<file path="config.mk">
export PLATFORM = ihp-sg13g2
export DESIGN_NAME = nonce_search_ctrl_flat
export DESIGN_NICKNAME = d
export VERILOG_FILES = /design/src/rtl/nonce_search_ctrl_if.sv /design/src/rtl/nonce_search_ctrl.sv /design/src/flat_wrapper.sv
export SDC_FILE = /design/constraint.sdc
export NUM_CORES = 2
export LEC_CHECK = 0
export BUFFER_PORTS_ARGS = -buffer_cell sg13g2_buf_2
export CAP_MARGIN = 20
export CORE_AREA = 17 17 533 536
export CTS_BUF_LIST = sg13g2_buf_16
export CTS_CLUSTER_DIAMETER = 50
export DETAILED_ROUTE_END_ITERATION = 8
export DIE_AREA = 0 0 550 553
export GPL_TIMING_DRIVEN = 0
export HOLD_SLACK_MARGIN = 0.03
export PLACE_DENSITY_LB_ADDON = 0.2
export RECOVER_POWER = 25
export SLEW_MARGIN = 5
export SYNTH_ARGS = -nofsm -noshare
export SYNTH_HDL_FRONTEND = slang
export SYNTH_SLANG_ARGS = --single-unit
</file>
<file path="constraint.sdc">
create_clock -name clk -period 6.95 [get_ports clk]
set_clock_uncertainty 0.1 [all_clocks]
set_input_delay 1.39 -clock clk [delete_from_list [all_inputs] [get_ports clk]]
set_output_delay 1.39 -clock clk [all_outputs]
set_load 0.01 [all_outputs]
</file>
<file path="src/rtl/nonce_search_ctrl_if.sv">
// Bundle between the nonce search sequencer and its host/hash-core side.
// master = host + hash core side, slave = sequencer.
interface nonce_search_ctrl_if #(
    parameter int CNT_W = 32
);
    logic             start;
    logic             abort;
    logic [255:0]     startNonce;
    logic [CNT_W-1:0] maxCount;
    logic [255:0]     target;
    logic [255:0]     hashNonce;
    logic [255:0]     hashDigest;
    logic             busy;
    logic             found;
    logic             exhausted;
    logic [255:0]     foundNonce;
    logic [255:0]     foundHash;
    logic [CNT_W-1:0] hashCount;

    modport master (
        output start, abort, startNonce, maxCount, target, hashDigest,
        input  hashNonce, busy, found, exhausted, foundNonce, foundHash, hashCount
    );

    modport slave (
        input  start, abort, startNonce, maxCount, target, hashDigest,
        output hashNonce, busy, found, exhausted, foundNonce, foundHash, hashCount
    );
endinterface

</file>
<file path="src/rtl/nonce_search_ctrl.sv">
// Walks nonces through an unpipelined hash core and reports the first digest below target.
// One nonce per LATENCY+1 cycles; start is ignored while busy, abort cancels at the next edge.
module nonce_search_ctrl #(
    parameter int LATENCY = 64,
    parameter int CNT_W   = 32
) (
    input  logic               clk,
    input  logic               rst_n,
    nonce_search_ctrl_if.slave bus
);
    localparam int             WCW       = (LATENCY > 1) ? $clog2(LATENCY) : 1;
    localparam logic [WCW-1:0] WAIT_LAST = WCW'(LATENCY - 1);

    typedef enum logic [1:0] {S_IDLE, S_WAIT, S_CHECK} state_t;

    state_t           state_q, state_d;
    logic [255:0]     nonce_q, nonce_d;
    logic [CNT_W-1:0] remaining_q, remaining_d;
    logic [WCW-1:0]   wait_cnt_q, wait_cnt_d;
    logic [CNT_W-1:0] hash_count_q, hash_count_d;
    logic             found_q, found_d;
    logic             exhausted_q, exhausted_d;
    logic [255:0]     found_nonce_q, found_nonce_d;
    logic [255:0]     found_hash_q, found_hash_d;
    logic             hit;

    assign hit = bus.hashDigest < bus.target;

    always_comb begin
        state_d       = state_q;
        nonce_d       = nonce_q;
        remaining_d   = remaining_q;
        wait_cnt_d    = wait_cnt_q;
        hash_count_d  = hash_count_q;
        found_d       = found_q;
        exhausted_d   = exhausted_q;
        found_nonce_d = found_nonce_q;
        found_hash_d  = found_hash_q;
        case (state_q)
            S_IDLE: begin
                if (bus.start) begin
                    hash_count_d  = '0;
                    found_d       = 1'b0;
                    found_nonce_d = '0;
                    found_hash_d  = '0;
                    if (bus.maxCount != '0) begin
                        nonce_d     = bus.startNonce;
                        remaining_d = bus.maxCount;
                        wait_cnt_d  = '0;
                        exhausted_d = 1'b0;
                        state_d     = S_WAIT;
                    end else begin
                        exhausted_d = 1'b1;
                    end
                end
            end
            S_WAIT: begin
                if (bus.abort) begin
                    state_d = S_IDLE;
                end else begin
                    wait_cnt_d = wait_cnt_q + WCW'(1);
                    if (wait_cnt_q == WAIT_LAST) begin
                        state_d = S_CHECK;
                    end
                end
            end
            S_CHECK: begin
                // An aborted check never counts as completed, even if it would have hit.
                if (bus.abort) begin
                    state_d = S_IDLE;
                end else begin
                    hash_count_d = hash_count_q + CNT_W'(1);
                    if (hit) begin
                        found_d       = 1'b1;
                        found_nonce_d = nonce_q;
                        found_hash_d  = bus.hashDigest;
                        state_d       = S_IDLE;
                    end else if (remaining_q == CNT_W'(1)) begin
                        exhausted_d = 1'b1;
                        state_d     = S_IDLE;
                    end else begin
                        nonce_d     = nonce_q + 256'd1;
                        remaining_d = remaining_q - CNT_W'(1);
                        wait_cnt_d  = '0;
                        state_d     = S_WAIT;
                    end
                end
            end
            default: state_d = S_IDLE;
        endcase
    end

    always_ff @(posedge clk) begin
        if (!rst_n) begin
            state_q       <= S_IDLE;
            nonce_q       <= '0;
            remaining_q   <= '0;
            wait_cnt_q    <= '0;
            hash_count_q  <= '0;
            found_q       <= 1'b0;
            exhausted_q   <= 1'b0;
            found_nonce_q <= '0;
            found_hash_q  <= '0;
        end else begin
            state_q       <= state_d;
            nonce_q       <= nonce_d;
            remaining_q   <= remaining_d;
            wait_cnt_q    <= wait_cnt_d;
            hash_count_q  <= hash_count_d;
            found_q       <= found_d;
            exhausted_q   <= exhausted_d;
            found_nonce_q <= found_nonce_d;
            found_hash_q  <= found_hash_d;
        end
    end

    assign bus.hashNonce  = nonce_q;
    assign bus.busy       = (state_q != S_IDLE);
    assign bus.found      = found_q;
    assign bus.exhausted  = exhausted_q;
    assign bus.foundNonce = found_nonce_q;
    assign bus.foundHash  = found_hash_q;
    assign bus.hashCount  = hash_count_q;
endmodule

</file>
<file path="src/flat_wrapper.sv">
// flat-port wrapper written by rule: the top's interface ports become plain ports
module nonce_search_ctrl_flat 
#(
    parameter int LATENCY = 64,
    parameter int CNT_W   = 32
)
  (clk, rst_n, bus_start, bus_abort, bus_startNonce, bus_maxCount, bus_target, bus_hashDigest, bus_hashNonce, bus_busy, bus_found, bus_exhausted, bus_foundNonce, bus_foundHash, bus_hashCount);
  nonce_search_ctrl_if #(.CNT_W(CNT_W)) bus_i ();
  input  logic clk;
  input  logic rst_n;
  input wire logic [$bits(bus_i.start)-1:0] bus_start;
  input wire logic [$bits(bus_i.abort)-1:0] bus_abort;
  input wire logic [$bits(bus_i.startNonce)-1:0] bus_startNonce;
  input wire logic [$bits(bus_i.maxCount)-1:0] bus_maxCount;
  input wire logic [$bits(bus_i.target)-1:0] bus_target;
  input wire logic [$bits(bus_i.hashDigest)-1:0] bus_hashDigest;
  output wire logic [$bits(bus_i.hashNonce)-1:0] bus_hashNonce;
  output wire logic [$bits(bus_i.busy)-1:0] bus_busy;
  output wire logic [$bits(bus_i.found)-1:0] bus_found;
  output wire logic [$bits(bus_i.exhausted)-1:0] bus_exhausted;
  output wire logic [$bits(bus_i.foundNonce)-1:0] bus_foundNonce;
  output wire logic [$bits(bus_i.foundHash)-1:0] bus_foundHash;
  output wire logic [$bits(bus_i.hashCount)-1:0] bus_hashCount;
  assign bus_i.start = bus_start;
  assign bus_i.abort = bus_abort;
  assign bus_i.startNonce = bus_startNonce;
  assign bus_i.maxCount = bus_maxCount;
  assign bus_i.target = bus_target;
  assign bus_i.hashDigest = bus_hashDigest;
  assign bus_hashNonce = bus_i.hashNonce;
  assign bus_busy = bus_i.busy;
  assign bus_found = bus_i.found;
  assign bus_exhausted = bus_i.exhausted;
  assign bus_foundNonce = bus_i.foundNonce;
  assign bus_foundHash = bus_i.foundHash;
  assign bus_hashCount = bus_i.hashCount;
  nonce_search_ctrl #(.LATENCY(LATENCY), .CNT_W(CNT_W)) u_core (.clk(clk), .rst_n(rst_n), .bus(bus_i));
endmodule
</file>
Yosys cells after proc, flatten, opt, wreduce, memory -nomap -nowiden:

Cells that the tools add are included.

* output and inout bits: 803
* register bits after elaboration: 842

* mux-type cells: 47
* order comparisons: 1
* reductions and logical operators: 11
* add/sub/neg operators: 4
* equality and inequality tests: 13

Operators by type and width (count)
* 256-bit two-way mux: 10
* 256-bit case mux with 2 select lines: 3
* 256-bit by 1-bit adder with 256-bit output (second input constant): 1
* 256-bit < comparator: 1
* 32-bit two-way mux: 7
* 32-bit case mux with 2 select lines: 2
* 6-bit two-way mux: 6
* 32-bit by 1-bit adder with 32-bit output (second input constant): 1
* 32-bit by 1-bit == test with 1-bit output (second input constant): 1
* 32-bit nonzero test: 1
* 32-bit by 1-bit subtractor with 32-bit output (second input constant): 1
* 6-bit case mux with 3 select lines: 1
* 2-bit two-way mux: 6
* 2-bit inequality test (second input constant): 5
* 1-bit two-way mux: 9
* 7-bit AND reduction: 1
* 6-bit by 1-bit adder with 6-bit output (second input constant): 1
* 6-bit == test (second input constant): 1
* 2-bit by 1-bit inequality test with 1-bit output (second input constant): 3
* 2-bit case mux with 3 select lines: 1
* 3-bit AND reduction: 2
* 6-bit AND reduction: 1
* 5-bit AND reduction: 1
* 1-bit case mux with 2 select lines: 2
* 7 further kinds: 8

Longest topological paths before layout:

* depth in word-level cells: 5
* gate-level depth with buffers: 18

Worst setup path after synthesis:

OpenSTA, ideal clock, no wires.

* kind: input to register
* from: input port bus_hashDigest[85]
* to: register u_core.found_nonce_q[106] (netlist: u_core.bus.foundNonce[106])
* required time: 6728 ps
* arrival: 3194 ps
* path buffers: 5
* setup slack: 3535 ps
* library setup time: 122 ps
* stages on the path: 16
* cells stage by stage: buf_2 -> xor2_1 -> nor4_1 -> nand4_1 -> nor4_1 -> nand4_1 -> nor4_1 -> a221oi_1 -> nand4_1 -> a21oi_1 -> nand2_1 -> buf_8 -> buf_16 -> buf_16 -> buf_8 -> mux2_1

* word-level cells in the longest chain between the ends: 3

Ends and longest elaborated chain
* start, declared: RTL line flat_wrapper.sv:16 `input wire logic [$bits(bus_i.hashDigest)-1:0] bus_hashDigest;`
* 256-bit < comparator: RTL line nonce_search_ctrl.sv:27 `assign hit = bus.hashDigest < bus.target;`
* 2-bit by 1-bit inequality test with 1-bit output (no source line)
* 4-bit AND reduction (no source line)
* end signal, assigned: RTL line nonce_search_ctrl.sv:112 `found_nonce_q <= found_nonce_d;`
* end, declared: RTL line nonce_search_ctrl.sv:23 `logic [255:0] found_nonce_q, found_nonce_d;`

Every way passes these cells.
A chain may end at the register's enable or synchronous reset.

Final worst setup path:

* from: input port bus_target[0]
* to: register u_core.nonce_q[245] (netlist: u_core.bus.hashNonce[245])

* word-level cells in the longest chain between the ends: 3

Ends and longest elaborated chain
* start, declared: RTL line flat_wrapper.sv:15 `input wire logic [$bits(bus_i.target)-1:0] bus_target;`
* 256-bit < comparator: RTL line nonce_search_ctrl.sv:27
* 2-bit inequality test (no source line)
* 6-bit AND reduction (no source line)
* end signal, assigned: RTL line nonce_search_ctrl.sv:106 `nonce_q <= nonce_d;`
* end, declared: RTL line nonce_search_ctrl.sv:17 `logic [255:0] nonce_q, nonce_d;`

Every way passes these cells.

==> impl_metrics.csv <==
group,metric,value,unit
final_layout,n_fill_cell,15576,
setup_path,path_max_fanout,8,
status,violations,"fanout limit",
setup_path,r2r_end,"u_core.bus.hashNonce[245]",
clock_network,clock_sinks,842,
setup_path,start_kind,"input port",
logic_synthesis,synthFlopType,"dfrbpq_1",
power_and_ir_drop,powerDensity,112.7,nW/um^2
power_and_ir_drop,switchingPower,3.247,mW
sta,finalSetupTns,0,ps
sta,report.final.setup_viol,0,
floorplan,die_width,550,um
global_route,track_usage,19.92,%
place,pre_cts_slack,1178,ps
global_route,grt_pass1_wl,642200,um
global_route,grt_overflow,0,
sta,drv_fanout,3,
logic_synthesis,ys_types,37,
setup_path,worst-r2r-cell-count,18,
floorplan,die_h,553,um
clock_network,cts.path.max_buffers,4,
route,wl_metal2,195700,um
global_route,antenna_found_initial,38,
sta,fin_ws,1686,ps
sta,relSlewSlack,53.95,%
floorplan,initial_core_util,39.98,%
sta,worst_slew_pin_slew,1155,ps
status,outcome,"complete, but fails checks",
worst_hold_path,hold_path_class,"reg -> reg",
power_and_ir_drop,switching_share,20.39,%
clock_network,cts_resized,0,
final_layout,final_nets,11077,
global_route,metal2_usage,41.28,%
global_route,metal3_usage,33.15,%
global_route,grtUsagemetal4,5.744,%
logic_synthesis,synthCells,7224,
floorplan,row_count,136,
logic_synthesis,ys_ff_latch,842,
global_route,grt_pass1_vias,65000,
route,dr_wl_metal3,225100,um
place,gp_congestion,0.7118,
final_layout,design_area,141300,sq um
setup_path,worstPathArrival,5480,ps
sta,hold_violations,0,
power_and_ir_drop,comb_power_share,8.4,%
route,route.detailed.drc,0,
logic_synthesis,postSynthAreaPerCell,14.67,sq um
global_route,grt_max_degree,17,
setup_path,r2r-start,"u_core.bus.hashNonce[0]",
power_and_ir_drop,peakVddDrop,7045,uV
logic_synthesis,synth_warnings,1,
sta,rsz0062_at_grt,"no",
power_and_ir_drop,p_clk_share,49.1,%
route,dr.pass1.iters,6,
sta,max_freq,190.0,MHz
route,drt_wl_total,490600,um
place,post_dp_cell_area,129300,sq um
final_layout,drive_gt1_share,17.20,%
clock_network,cts_tree,"done",
route,wl_per_cell,46.99,um
worst_hold_path,hold_depth,2,
power_and_ir_drop,seq_power_share,42.5,%
place,io_buffer_count,1563,
clock_network,cts_buffers,227,
floorplan,coreArea,265000,sq um
route,vias,68322,
route,routed_via_density,6.544,
setup_path,worstSetupPathType,"in -> reg",
final_layout,utilization,53.32,%
logic_synthesis,synthesis.area,106000,sq um
clock_network,ctsHoldBuffers,0,
setup_path,end_kind,"flip-flop",
clock_network,clk_latency,450,ps
worst_hold_path,hold_path_end,"u_core.bus.found",
logic_synthesis,ys_seq_area_share,38.93,%
global_route,globalRoute.busiestLayer,"Metal2",
power_and_ir_drop,cell_internal_pwr,12.67,mW
route,dr.first_iter.drc_count,7307,
floorplan,dieArea,304200,sq um
final_layout,syn_to_final_growth,33.36,%
route,drtAntennaViolNets,0,
clock_network,postCtsSetupRepairBufs,0,
place,place_hpwl,421300,um
clock_network,cts.clk_slew.worst_paths,20,ps
clock_network,clockRootBuffer,"buf_16",
setup_path,reg2reg_slack,2830,ps
sta,period_share,75.74,%
floorplan,tap_cells,0,
floorplan,ios,1607,
power_and_ir_drop,leakagePower,8559,nW
worst_hold_path,worstHoldStart,"u_core.bus.found",
flow_run,drv_cap,0,
sta,drv_slew,0,
setup_path,crit_required,7170,ps
clock_network,cts_max_level,5,
route,metal4_wirelength,62740,um
sta,min_period,5264,ps
[sequential cells by signal, indices dropped and copies added, names as in the netlist]
| register | flops |
|---|---|
| u_core.wait_cnt_q | 6 |
| u_core.bus.foundHash | 256 |
| u_core.bus.hashCount | 32 |
| u_core.remaining_q | 32 |
| u_core.bus.hashNonce | 256 |
| u_core.bus.exhausted | 1 |
| u_core.bus.found | 1 |
| u_core.bus.foundNonce | 256 |
| u_core.state_q | 2 |
[layout make-up]
cell class / count / area (sq um) / share of cell area, %
Antenna cell: 17 / 92.53 / 0.06549
Clock buffer: 258 / 11700 / 8.282
Multi-Input combinational cell: 5233 / 54690 / 38.71
Tie cell: 842 / 6111 / 4.325
Timing Repair Buffer: 1979 / 16450 / 11.65
Inverter: 257 / 1404 / 0.9939
Clock inverter: 121 / 996.1 / 0.7049
Sequential cell: 842 / 41250 / 29.19
Buffer: 891 / 8598 / 6.085
[per-layer routing]
layer / share of wire [%] / vias up
Metal5: 1.4 / -
Metal4: 13 / 461
Metal3: 46 / 4860
Metal2: 40 / 32234
Metal1: - / 30767
[critical path: stages]
cell and delay (ps):
buf_2 60, nor2b_1 190, a221oi_1 130, a221oi_1 210, o21ai_1 190, nand4_1 160, nand4_1 350, a221oi_1 480
nand4_1 500, nand3_1 160, buf_4 160, buf_4 150, buf_8 100, buf_1 340, buf_4 230, buf_1 340
a21oi_1 180, a21o_1 140
[kinds of logic (layout without fill, tap and decap cells)]
family,after synthesis,count (layout),synth area share [%]
XOR/XNOR,117,117,1.603
AND/OR/NAND/NOR,3200,3200,27.30
buffers and inverters,1148,3506,9.442
AO/OA/AOI/OAI,1404,1404,13.95
multiplexers,512,512,8.768
other,1,859,0.006850
flip-flops,842,842,38.93
[power by group through the flow]
stage	Clock (mW)	Sequential, mW	Combinational, mW
2_1_floorplan	0	6.80	0.615
3_3_place_gp	0	6.81	1.23
3_5_place_dp	0	6.81	1.29
4_1_cts	7.78	6.76	1.30
5_1_grt	8.02	6.77	1.43
6_report	7.83	6.77	1.34
[synthesized netlist by cell type (61+ instances only)]
cell type  instances  area share (%)
and2_1           997             8.5
dfrbpq_1         842              39
o21ai_1          612             5.2
buf_1            611             4.2
nand2_1          514             3.5
mux2_1           512             8.8
nor2_1           482             3.3
inv_1            256             1.3
a21oi_1          220             1.9
nand2b_1         218             1.9
a22oi_1          198             2.0
a21o_1           193             2.3
a221oi_1         181             2.5
nand3_1          149             1.3
nor2b_1          145             1.2
nand4_1          144             1.5
nor3_1           143             1.2
buf_2            130             1.1
nor4_1            95            0.98
buf_8             72             1.6
buf_4             71            0.97
and4_1            65            0.89
xor2_1            61            0.84
[metrics by stage]
step	cells	power [mW]	hold WS (ps)
detailed placement	10044	8.104	184.3
finish	10440	15.93	190.1
global placement	9628	8.037	173.3
global route	10437	16.21	219.8
floorplan	8065	7.419	172.1
CTS	10423	15.84	191.3
[how the worst max path moves through the flow]
stage	slack, ps	cells past startpoint	startpoint	end
floorplan	3530	16	bus_hashDigest[85]	u_core.bus.foundNonce[106]
global placement	1790	16	bus_target[0]	u_core.bus.foundNonce[130]
detailed placement	1180	18	bus_target[0]	u_core.bus.hashNonce[245]
CTS	1710	18	bus_target[0]	u_core.bus.hashNonce[245]
global route	1520	18	bus_target[0]	u_core.bus.hashNonce[245]
finish	1690	18	bus_target[0]	u_core.bus.hashNonce[245]
[cell usage in the layout (no fill, tap or decap), types with 8 or more instances in the layout]
master,n
a21o_1,193
a21oi_1,220
a221oi_1,181
a22oi_1,198
and2_1,997
and3_1,56
and4_1,65
antennanp,17
buf_1,1437
buf_16,263
buf_2,1283
buf_4,71
buf_8,72
dfrbpq_1,842
inv_1,297
inv_2,27
inv_4,54
mux2_1,512
nand2_1,514
nand2b_1,218
nand3_1,149
nand3b_1,56
nand4_1,144
nor2_1,482
nor2b_1,145
nor3_1,143
nor3_2,8
nor4_1,95
nor4_2,11
o21ai_1,612
or2_1,44
or3_1,41
or4_1,28
tiehi,842
xnor2_1,56
xor2_1,61
No activity file was read; power rests on OpenSTA's default activity.
